`src/rtl/pl_fetch_pc.sv`:
```
// pl_fetch_pc: instruction fetch program-counter stage.
// Holds the PC, drives the instruction memory address, and reports which
// cycles carry a real fetch. Branch redirects from EX win over stalls.
// Optional halt detection is enabled by defining FETCH_HALT_DETECT_EN.
// Without it, opcode 5'b11111 is fetched like any other instruction.
module pl_fetch_pc #(
  parameter int                      PROG_CTR_WID = 10,
  parameter logic [PROG_CTR_WID-1:0] RESET_VECTOR = '0
) (
  input  logic                    clk,
  input  logic                    rst,
  input  logic                    branch_taken_EX,
  input  logic [PROG_CTR_WID-1:0] branch_target_EX,
  input  logic                    stall_IF,
  input  logic [15:0]             instr_mem_out,
  output logic [PROG_CTR_WID-1:0] instr_mem_addr,
  output logic [PROG_CTR_WID-1:0] fetch_pc_IF,
  output logic                    fetch_valid,
  output logic                    halted,
  output logic                    pc_wrap,
  output logic [15:0]             fetch_count
);

  localparam logic [1:0] ST_BOOT = 2'd0;
  localparam logic [1:0] ST_RUN  = 2'd1;
  localparam logic [1:0] ST_HALT = 2'd2;

  localparam logic [PROG_CTR_WID-1:0] PC_ONE = {{(PROG_CTR_WID-1){1'b0}}, 1'b1};

  logic [1:0]              state;
  logic [1:0]              state_nxt;
  logic [PROG_CTR_WID-1:0] pc;
  logic [PROG_CTR_WID-1:0] pc_nxt;
  logic [PROG_CTR_WID-1:0] pc_inc;
  logic                    accept;
  logic                    halt_op;
  logic                    wrap_now;

  assign pc_inc         = pc + PC_ONE;
  assign instr_mem_addr = pc;

  // A fetch is real only while running with no stall and no redirect.
  assign accept      = (state == ST_RUN) && !stall_IF && !branch_taken_EX;
  assign fetch_valid = accept;

  // The PC wraps only when a real increment rolls over from all-ones.
  assign wrap_now = accept && !halt_op && (&pc);

`ifdef FETCH_HALT_DETECT_EN
  logic unused_instr_low;
  assign unused_instr_low = ^instr_mem_out[10:0];
  assign halt_op          = accept && (instr_mem_out[15:11] == 5'b11111);
`else
  logic unused_instr_all;
  assign unused_instr_all = ^instr_mem_out;
  assign halt_op          = 1'b0;
`endif

  // Next state and next PC; BOOT ignores redirects so reset always starts clean.
  always_comb begin
    state_nxt = state;
    pc_nxt    = pc;
    case (state)
      ST_BOOT: begin
        state_nxt = ST_RUN;
      end
      ST_RUN: begin
        if (branch_taken_EX) begin
          pc_nxt = branch_target_EX;
        end else if (!stall_IF) begin
          if (halt_op) begin
            state_nxt = ST_HALT;
          end else begin
            pc_nxt = pc_inc;
          end
        end
      end
      ST_HALT: begin
        if (branch_taken_EX) begin
          pc_nxt    = branch_target_EX;
          state_nxt = ST_RUN;
        end
      end
      default: begin
        state_nxt = ST_BOOT;
      end
    endcase
  end

  // PC and FSM state registers.
  always_ff @(posedge clk or posedge rst) begin
    if (rst) begin
      pc    <= RESET_VECTOR;
      state <= ST_BOOT;
    end else begin
      pc    <= pc_nxt;
      state <= state_nxt;
    end
  end

  // Remember the address of the instruction handed downstream.
  always_ff @(posedge clk or posedge rst) begin
    if (rst) begin
      fetch_pc_IF <= RESET_VECTOR;
    end else if (accept) begin
      fetch_pc_IF <= pc;
    end
  end

  // Saturating count of accepted fetches.
  always_ff @(posedge clk or posedge rst) begin
    if (rst) begin
      fetch_count <= 16'h0000;
    end else if (accept && (fetch_count != 16'hFFFF)) begin
      fetch_count <= fetch_count + 16'd1;
    end
  end

  // Sticky wrap flag, cleared only by reset.
  always_ff @(posedge clk or posedge rst) begin
    if (rst) begin
      pc_wrap <= 1'b0;
    end else if (wrap_now) begin
      pc_wrap <= 1'b1;
    end
  end

`ifdef FETCH_HALT_DETECT_EN
  // Registered halt indicator tracks entry to and exit from HALT.
  always_ff @(posedge clk or posedge rst) begin
    if (rst) begin
      halted <= 1'b0;
    end else begin
      halted <= (state_nxt == ST_HALT);
    end
  end
`else
  assign halted = 1'b0;
`endif

endmodule
```
`config.mk`:
```
export PLATFORM = ihp-sg13g2
export DESIGN_NAME = pl_fetch_pc
export DESIGN_NICKNAME = d
export VERILOG_FILES = /design/src/rtl/pl_fetch_pc.sv
export SDC_FILE = /design/constraint.sdc
export NUM_CORES = 1
export LEC_CHECK = 0
export BUFFER_PORTS_ARGS = -buffer_cell sg13g2_buf_2
export CAP_MARGIN = 0
export CORE_MARGIN = 25
export CORE_UTILIZATION = 40
export CTS_CLUSTER_SIZE = 5
export DETAILED_ROUTE_END_ITERATION = 10
export GPL_ROUTABILITY_DRIVEN = 0
export GPL_TIMING_DRIVEN = 0
export PLACE_DENSITY = 0.77
export REMOVE_ABC_BUFFERS = 1
export SETUP_SLACK_MARGIN = 0.02
export SYNTH_ARGS = -nofsm -noshare
export SYNTH_HDL_FRONTEND = slang
export SYNTH_SLANG_ARGS = --single-unit
```
`constraint.sdc`:
```
create_clock -name clk -period 1.25 [get_ports clk]
set_input_delay 0.125 -clock clk [delete_from_list [all_inputs] [get_ports clk]]
set_output_delay 0.125 -clock clk [all_outputs]
set_load 0.01 [all_outputs]
```
[Word-level counts from Yosys, hierarchy flattened]
Index checks and enable logic that the tools add are counted.
Word-level totals
  word-level logic and storage cells: 30
  bits in registers: 39
  input port bits: 30
Operators by class
  muxes and demuxes: 6
  reductions and logical operators: 11
  add/subtract/negate cells: 2
  equal/unequal tests: 5
  bitwise logic cells: 1
Operator list (count)
  $mux 10: 3
  $pmux 10 s2: 1
  $add 16x1->16 const B: 1
  $ne 16x16->1 const B: 1
  $add 10x1->10 const B: 1
  $reduce_and 10->1: 1
  $pmux 2 s3: 1
  $logic_and 1x1->1: 4
  $ne 3x3->1 const B: 1
  $reduce_and 3->1: 1
  $eq 2x1->1 const B: 1
  $eq 2x2->1 const B: 1
  $logic_not 1->1: 2
  $logic_not 2->1: 1
  $mux 2: 1
  $ne 2x2->1 const B: 1
  $reduce_and 2->1: 1
  $reduce_bool 2->1: 1
  $not 1->1: 1

[Logic depth before layout (Yosys ltp)]
Gate-level depths: netlist (run 1).
  word-level depth: 4
  gate-level depth with buffers: 6
  depth with buffers taken out: 5

[Worst setup path after synthesis (run 1)]
Ideal clock, no wire load.
  path type: register -> register
  from: reg fetch_count[2]
  to: reg fetch_count[14]
  path slack: 148 ps
  library setup time: 122 ps
  stages on the path, launching flop included: 5
  data required time: 1128 ps
  data arrival time: 980 ps
  cells stage by stage: dfrbpq_1 > nand4_1 > or3_1 > nor4_2 > mux2_1
On the way
  longest elaborated chain between the ends: 2
  elaborated cells on any way between the ends: 3
Ends and longest elaborated chain
  start, declared: line 21  | output logic [15:0] fetch_count
  start signal, assigned: line 115  | fetch_count <= fetch_count + 16'd1;
  parallel branches: the longest is 2 deep, another holds $add 16x1->16
Parallel ways; which one is timed is not known.
A chain may end at the register's enable or synchronous reset.

[Worst setup path after layout (run 1)]
  from: reg fetch_count[12]
  to: reg fetch_count[2]
On the way
  longest elaborated chain between the ends: 2
Ends and longest elaborated chain
  $ne 16x16->1: line 114  | end else if (accept && (fetch_count != 16'hFFFF)) begin
  $logic_and 1x1->1: line 114
Every way passes these cells.

==> summary.txt, run 1 <==
Outcome
  – Status: complete, no violations

Global route
  – GRT Util Overall: 5.24%
  – Initial antenna violation count: 0
  – First-pass GRT wire length: 11300 um
  – Vias in the first global route: 1697
  – Global route total overflow: 0
  – Largest net degree at the start of global routing: 9

Synthesis
  – Seq/Total Area, Yosys: 54.6%
  – Synthesis Warnings: 1
  – FF+latch count, synth: 38
  – Post-synthesis xor/xnor area fraction: 2.13%
  – Mapped cell area: 0.00341 mm2
  – Post-synth top flop: dfrbpq_1
  – Mux cell area share after synthesis: 3.20%
  – Compound-Gate Fraction of Synth Area: 11.9%
  – Post-Syn Area per Cell: 17.2 um2
  – Simple logic cell fraction of the synthesized area: 23.5%
  – Largest family of logic cells by synthesized area: simple AND/OR/NAND/NOR gates
  – Mapped Cells: 198
  – Netlist cell types: 33

Setup path
  – CP Capture Point: fetch_count[2]
  – Worst Setup SP: fetch_count[12]
  – R2R Setup Slk: 90 ps
  – Crit path max fanout: 6
  – WP data required: 1360 ps
  – CP Data Arrival Time: 1280 ps
  – Crit path launch type: register
  – RR Startpoint: fetch_count[12]
  – FF-to-FF path depth: 4
  – WS Path Type: register to register
  – CP endpoint kind: register
  – Worst reg2reg path endpoint: fetch_count[2]

Pwr
  – PD cells: 754 mW/mm2
  – Pleak: 279 nW
  – VDD IR-drop max: 5570 uV

Placement
  – Post-DP HPWL: 5930 um
  – Dpl ws: -189 ps
  – # port buffers: 51
  – Dpl cell area: 0.00389 mm2

STA
  – Final period util: 93.2%
  – Final WS setup: 85.3 ps
  – Layout Skew: 5.07 ps
  – RSZ-0062 raised after global routing: no
  – Max Clock Freq: 0.859 GHz
  – Max-slew violation count: 0
  – Worst-Margin Slew: 292 ps
  – Hold Vio Cnt, Final: 0
  – Tmin final: 1160 ps
  – Setup Viol. Count Final: 0
  – Max-fanout violation count: 0
  – Worst hold slack: 93.0 ps
  – Max_slew headroom: 88.4%

Final layout
  – Area of the multi-input gates: 0.00139 mm2
  – Fin nets: 304
  – # diodes: 0
  – FF/Latch Area: 0.00187 mm2
  – Final-layout fill cell count: 503
  – Share of post-route cells with drive strength above 1: 26.3%
  – Layout Utilization: 49.5%
  – Final instance area: 0.00412 mm2
  – Area grow syn2layout: 20.9%

CTS
  – Hold_buf cts: 0
  – Clock slew at reported path FFs: 40 ps
  – CTS Buf Count: 9
  – Clk sinks: 38
  – CTS H-tree lvls: 3
  – Root buffer cell: buf_4
  – Worst-Skew Late Latency: 220 ps
  – CTS tree: built
  – Worst-case clock buffer depth: 2

Floorplan
  – N_taps: 0
  – Boundary Pins: 69
  – Initial core utilization: 41.0%
  – Height of the die: 142 um
  – Row count: 24
  – Die Footprint: 0.0202 mm2
  – Die width: 142 um
  – Core area: 0.00832 mm2

Hold path
  – Hold Crit Class: input pin to register

Detailed routing
  – Drt initial violations: 90
  – Via count: 1669
  – DRC viols: 0
  – Initial DRT Pass Iterations: 4
  – Post-route ant nets: 0
  – Wirelength per Cell: 27.6 um
  – DR vias/cell: 6.09
  – Routed WL: 7570 um

Run
  – Maxcap violations: 0
-- report_power, final --
| part | switching (mW) | internal [mW] |
|---|---|---|
| Sequential | 0.129 | 1.91 |
| Combinational | 0.286 | 0.235 |
| Clock | 0.272 | 0.268 |
-- logic make-up after synthesis --
group / Yosys count
AND/OR/NAND/NOR: 84
AO/OA/AOI/OAI: 42
flip-flops: 38
buffers and inverters: 21
multiplexers: 6
XOR/XNOR: 5
other: 2
-- worst min path at each step --
stage	start	endpoint	slack (ps)	depth (start not counted)
CTS	branch_target_EX[9]	instr_mem_addr[9]	80	3
detailed placement	fetch_pc_IF[1]	fetch_pc_IF[1]	270	2
global route	branch_target_EX[9]	instr_mem_addr[9]	70	3
floorplan	branch_taken_EX	instr_mem_addr[7]	240	2
global placement	fetch_pc_IF[6]	fetch_pc_IF[6]	270	2
finish	branch_target_EX[9]	instr_mem_addr[9]	90	3
-- timing repair --
action,in CTS,in global routing
gates cloned,0,0
gates resized for setup,2,5
setup buffers,3,6
setup endpoints to repair,9,9
pin swaps,2,4
-- sequential cells by signal (all words and copies together), names as in the netlist --
signal and count:
fetch_count 16, state 1, pc_wrap 1, instr_mem_addr 10, fetch_pc_IF 10
-- cells in the final DEF, fill, tap and decap left out, drive strengths merged, types with 2 or more instances in the layout --
cell type	count
xnor2	4
dfrbpq	38
or3	2
or2	6
a221oi	2
a21oi	14
o21ai	20
nand2	18
and2	2
inv	17
nor4	7
a22oi	5
nand3	3
nor2b	5
nand4	8
nor2	14
buf	80
or4	3
mux2	6
and3	2
nand2b	5
nor3	7
-- cell usage after synthesis (all sizes together), types with 2 or more instances --
cell type | count | area, um2
or3 | 2 | 25.4
a22oi | 5 | 54.2
nor2b | 5 | 45.4
dfrbpq | 38 | 1860
and3 | 2 | 25.4
nor2 | 14 | 102
nand3 | 3 | 27.2
a21oi | 14 | 127
nand4 | 8 | 87.1
or4 | 3 | 43.5
buf | 6 | 61.7
nand2 | 18 | 131
o21ai | 20 | 181
nor3 | 7 | 70.8
and2 | 2 | 18.1
nand2b | 5 | 45.4
xnor2 | 4 | 58.1
inv | 15 | 83.5
or2 | 6 | 54.4
mux2 | 6 | 109
a221oi | 2 | 29.0
nor4 | 7 | 98.0
-- layer usage --
metal,share of wire (%),GRT usage [%],vias to the layer above,routed length (um)
Metal1,-,-,874,-
Metal2,55,13.6,768,4140
Metal3,44,8.00,27,3310
Metal4,1.5,0,0,115
Metal5,0,0,-,0
-- critical path, stage by stage (launching register included) --
cell	delay, ps
dfrbpq_1	220
nand3_1	280
or4_1	330
o21ai_1	120
mux2_1	110
-- final cells by class --
type | instances | area share [%]
sequential | 38 | 45.3
multi-input combinational | 137 | 33.7
timing repair buffer | 71 | 15.1
clock buffer | 9 | 3.17
inverter | 15 | 2.16
tie | 2 | 0.352
clock inverter | 2 | 0.264
-- through the flow --
step                      std cells  setup TNS [ps]  power [mW]
after global placement          243           -2750        2.54
final                           274               0        3.10
after global routing            274               0        3.25
after detailed placement        254           -1650        2.56
after CTS                       268               0        3.11
after floorplan                 192               0        2.27
Power figures use the tool's default switching activity.
==> run 2, diff against run 1 <==
==> constraint.sdc (replaced) <==
create_clock -name clk -period 1.2 [get_ports clk]
set_input_delay 0.12 -clock clk [delete_from_list [all_inputs] [get_ports clk]]
set_output_delay 0.12 -clock clk [all_outputs]
set_load 0.01 [all_outputs]
==> summary.txt, run 2 (same netlist as run 1, synthesis figures left out) <==
Outcome
  – Status: complete, no violations

Setup path
  – Crit path max fanout: 4
  – Critical Path Max Stage Delay: 210 ps
  – Critical path buffer and inverter count: 1
  – Crit path launch type: register
  – WP data required: 1310 ps
  – CP Data Arrival Time: 1270 ps
  – CP endpoint kind: register
  – Slowest stage cell on the critical path: or3_1
  – Delay-heaviest family, CP: simple AND/OR/NAND/NOR gates
  – Critical path, cell by cell: nand4_1 > buf_4 > or3_1 > nor4_2 > mux2_1
  – WS Path Type: register to register

Detailed routing
  – Initial DRT Pass Iterations: 4
  – Wirelength per Cell: 27.1 um
  – DRC viols: 0
  – Via count: 1697
  – DR vias/cell: 5.95
  – Routed WL: 7720 um
  – Post-route ant nets: 0
  – Drt initial violations: 92

Pwr
  – Switching part of the total: 22.1%
  – Sequential share of power: 64.9%
  – PD cells: 776 mW/mm2
  – Cell Int Power: 2.55 mW
  – Comb power frac: 18.0%
  – Sw power: 724 uW
  – VDD IR-drop max: 5660 uV
  – Clock power frac: 17.0%
  – Post-layout power: 3.28 mW
  – Pleak: 273 nW

CTS
  – CTS Buf Count: 9
  – Root buffer cell: buf_4
  – Worst-Skew Late Latency: 220 ps
  – Clk sinks: 38
  – CTS tree: built
  – Worst-case clock buffer depth: 2
  – CTS H-tree lvls: 3
  – Clock slew at reported path FFs: 40 ps
  – Hold_buf cts: 0

Hold path
  – Hold Crit Class: input pin to register

STA
  – Setup Viol. Count Final: 0
  – Max Clock Freq: 0.864 GHz
  – Worst-Margin Slew: 292 ps
  – Max_slew headroom: 88.3%
  – Layout Skew: 4.20 ps
  – Max-slew violation count: 0
  – Hold Vio Cnt, Final: 0
  – Final WS setup: 42.8 ps
  – Tmin final: 1160 ps
  – Max-fanout violation count: 0
  – Final period util: 96.4%
  – RSZ-0062 raised after global routing: yes

Floorplan
  – Die Footprint: 0.0202 mm2
  – Row count: 24
  – Boundary Pins: 69
  – Core area: 0.00832 mm2
  – Initial core utilization: 41.0%
  – Die width: 142 um
  – N_taps: 0
  – Height of the die: 142 um

Final layout
  – Most flops, register: fetch_count
  – Most common cell after layout, fill and taps aside: buf_2
  – # diodes: 0
  – Layout Utilization: 50.8%
  – Share of post-route cells with drive strength above 1: 27.4%
  – Fin nets: 315
  – Commonest cells after routing, fill and taps aside: 56 x buf_2, 34 x dfrbpq_1, 22 x buf_1
  – Area grow syn2layout: 24.0%
  – Max reg flops: 16

Placement
  – # port buffers: 51
  – Post-DP HPWL: 5930 um
  – Dpl ws: -234 ps

Global route
  – Initial antenna violation count: 0
  – GRT Util Overall: 5.25%
  – Largest net degree at the start of global routing: 9
  – Vias in the first global route: 1697
  – Global route total overflow: 0
  – First-pass GRT wire length: 11300 um

Run
  – Maxcap violations: 0
run 2: path summary, 6_finish.rpt:
path / slack (ps) / cells past startpoint / start / end
max in group asynchronous: 510 / 4 / rst / fetch_pc_IF[0]
worst max register to register: 40 / 5 / fetch_count[3] / fetch_count[14]
worst min-delay path: 90 / 3 / branch_target_EX[9] / instr_mem_addr[9]
worst max-delay path: 40 / 5 / fetch_count[3] / fetch_count[14]
min in group asynchronous: 380 / 3 / rst / fetch_count[2]
worst min register to register: 280 / 2 / fetch_pc_IF[1] / fetch_pc_IF[1]
run 2: routing by layer:
metal	vias up	GRT usage, %	routed length [um]
Metal2	766	13.7	4230
Metal4	0	0	164
Metal5	-	0	0
Metal1	893	-	-
Metal3	38	8.00	3330
run 2: stage by stage:
step           setup TNS (ps)  area (um2)  cells  hold WS, ps
2_1_floorplan               0        3350    192          240
3_3_place_gp            -4930        3810    243          270
3_5_place_dp            -2630        3890    254          275
4_1_cts                     0        4070    269         77.3
5_1_grt                     0        4230    285         68.4
6_report                    0        4230    285         88.0
run 2: cell type report:
cell class	instances	area, um2
clock buffers	9	131
fillers	500	4090
flip-flops and latches	38	1870
multi-input cells	137	1390
repair buffers	82	726
inverters	15	88.9
clock inverters	2	10.9
tie cells	2	14.5
run 2: what timing repair did:
action,4_1_cts,5_1_grt
pin swaps,3,9
endpoints found under the hold margin,0,0
cloned,0,0
endpoints found under the setup margin,11,15
resized for setup,2,9
setup buffers,4,16
run 2: power groups by stage:
stage               combinational, mW  clock (mW)  sequential [mW]
floorplan                       0.202           0             2.17
global placement                0.501           0             2.14
detailed placement              0.522           0             2.15
CTS                             0.535       0.579             2.13
global route                    0.659       0.627             2.15
finish                          0.591       0.558             2.13
run 2: worst reg2reg max path: stages, from the launching register on:
cell	delay [ps]
dfrbpq_2	200
nand4_1	140
buf_4	120
or3_1	210
nor4_2	180
mux2_1	200
==> run 3, diff against run 2 <==
--- a/config.mk
+++ b/config.mk
@@ -8,12 +8,12 @@
 export BUFFER_PORTS_ARGS = -buffer_cell sg13g2_buf_2
 export CAP_MARGIN = 0
 export CORE_MARGIN = 25
-export CORE_UTILIZATION = 40
+export CORE_UTILIZATION = 30
 export CTS_CLUSTER_SIZE = 5
 export DETAILED_ROUTE_END_ITERATION = 10
 export GPL_ROUTABILITY_DRIVEN = 0
 export GPL_TIMING_DRIVEN = 0
-export PLACE_DENSITY = 0.77
+export PLACE_DENSITY = 0.63
 export REMOVE_ABC_BUFFERS = 1
 export SETUP_SLACK_MARGIN = 0.02
 export SYNTH_ARGS = -nofsm -noshare
==> summary.txt, run 3 (same netlist as run 1, synthesis figures left out) <==
Detailed routing
  – Initial DRT Pass Iterations: 4
  – Via count: 1656
  – DR vias/cell: 5.91
  – Post-route ant nets: 0
  – Routed WL: 7540 um
  – Drt initial violations: 82
  – DRC viols: 0
  – Wirelength per Cell: 26.9 um

STA
  – RSZ-0062 raised after global routing: no
  – Final period util: 92.9%
  – Setup Viol. Count Final: 0
  – Layout Skew: 6.66 ps
  – Max_slew headroom: 89.1%
  – Tmin final: 1120 ps
  – Final WS setup: 84.8 ps
  – Max Clock Freq: 0.897 GHz
  – Max-fanout violation count: 0
  – Hold Vio Cnt, Final: 0
  – Setup_tns: 0 ps
  – Worst hold slack: 94.1 ps
  – Worst-Margin Slew: 273 ps
  – Max-slew violation count: 0

Final layout
  – Most flops, register: fetch_count
  – Max reg flops: 16
  – Layout Utilization: 38.7%
  – Fin nets: 310
  – Share of post-route cells with drive strength above 1: 27.9%
  – Final-layout fill cell count: 697
  – Area grow syn2layout: 22.9%
  – Final Non-Filler Cells: 280
  – Commonest cells after routing, fill and taps aside: 54 x buf_2, 31 x dfrbpq_1, 21 x buf_1
  – Most common cell after layout, fill and taps aside: buf_2
  – # diodes: 0

Setup path
  – Critical path, cell by cell: nand3_1 > or4_1 > o21ai_1 > mux2_1
  – Critical Path Max Stage Delay: 290 ps
  – WP data required: 1310 ps
  – CP endpoint kind: register
  – Delay-heaviest family, CP: simple AND/OR/NAND/NOR gates
  – Critical path buffer and inverter count: 0
  – WS Path Type: register to register
  – Crit path max fanout: 6
  – Crit path launch type: register
  – CP Data Arrival Time: 1230 ps
  – Slowest stage cell on the critical path: or4_1

Floorplan
  – Row count: 27
  – Die width: 157 um
  – N_taps: 0
  – Core area: 0.0108 mm2
  – Die Footprint: 0.0245 mm2
  – Boundary Pins: 69
  – Initial core utilization: 31.5%
  – Height of the die: 157 um

Pwr
  – Sequential share of power: 66.2%
  – Switching part of the total: 22.1%
  – Comb power frac: 16.2%
  – Cell Int Power: 2.52 mW
  – Pleak: 433 nW
  – Sw power: 715 uW
  – Clock power frac: 17.6%
  – VDD IR-drop max: 4630 uV
  – PD cells: 774 mW/mm2

Global route
  – Largest net degree at the start of global routing: 9
  – GRT Util Overall: 4.20%
  – Vias in the first global route: 1672
  – First-pass GRT wire length: 11000 um
  – Initial antenna violation count: 0
  – Global route total overflow: 0

CTS
  – CTS H-tree lvls: 3
  – Worst-Skew Late Latency: 230 ps
  – CTS Buf Count: 9
  – Clock slew at reported path FFs: 40 ps
  – Worst-case clock buffer depth: 2
  – Root buffer cell: buf_4
  – Clk sinks: 38
  – CTS tree: built
  – Hold_buf cts: 0

Outcome
  – Status: complete, no violations

Placement
  – Placed cells: 255
  – # port buffers: 51
  – Post-DP HPWL: 5970 um
  – Dpl ws: -90.4 ps

Hold path
  – Hold Crit Class: input pin to register

Run
  – Maxcap violations: 0
-- run 3: cell count changes in the layout (fill, tap and decap cells not counted), sizes merged --
cell / change
buf: -5
-- run 3: cell type report --
cell class	instances	area [um2]	area share, %
clock inverters	2	10.9	0.260
repair buffers	77	671	16.0
multi-input cells	137	1400	33.4
inverters	15	88.9	2.12
tie cells	2	14.5	0.347
flip-flops and latches	38	1870	44.8
clock buffers	9	131	3.12
-- run 3: repair_timing --
item,4_1_cts,5_1_grt
cloned,0,0
pin swaps,2,8
setup buffers,5,9
gates resized for setup,2,11
endpoints found under the setup margin,11,11
-- run 3: layer usage --
| layer | global-route usage, % | vias up | routed length (um) |
|---|---|---|---|
| Metal1 | - | 890 | - |
| Metal2 | 8.97 | 751 | 3610 |
| Metal3 | 7.91 | 15 | 3890 |
| Metal4 | 0 | 0 | 46 |
| Metal5 | 0 | - | 0 |
-- run 3: worst reg2reg max path, stage by stage (launching register included) --
cell and delay [ps]:
dfrbpq_1 220, nand3_1 250, or4_1 290, o21ai_1 130, mux2_1 120
-- run 3: power groups by stage --
stage | combinational, mW | clock [mW] | sequential (mW)
floorplan | 0.202 | 0 | 2.17
global placement | 0.511 | 0 | 2.15
detailed placement | 0.525 | 0 | 2.15
CTS | 0.538 | 0.586 | 2.13
global route | 0.587 | 0.650 | 2.18
finish | 0.525 | 0.570 | 2.15
-- run 3: path summary, 6_finish.rpt --
| kind | from | to | slack (ps) | cells past startpoint |
|---|---|---|---|---|
| worst max register to register | fetch_count[9] | fetch_count[2] | 80 | 4 |
| min in group asynchronous | rst | fetch_count[7] | 210 | 3 |
| worst max-delay path | fetch_count[9] | fetch_count[2] | 80 | 4 |
| worst min register to register | fetch_pc_IF[7] | fetch_pc_IF[7] | 280 | 2 |
| worst min-delay path | branch_target_EX[9] | instr_mem_addr[9] | 90 | 3 |
| max in group asynchronous | rst | fetch_count[1] | 430 | 5 |
-- run 3: metrics by stage --
step / instance area, um2 / total power [mW]
6_report: 4190 / 3.24
4_1_cts: 4080 / 3.26
2_1_floorplan: 3350 / 2.37
3_3_place_gp: 3810 / 2.66
3_5_place_dp: 3900 / 2.67
5_1_grt: 4190 / 3.41
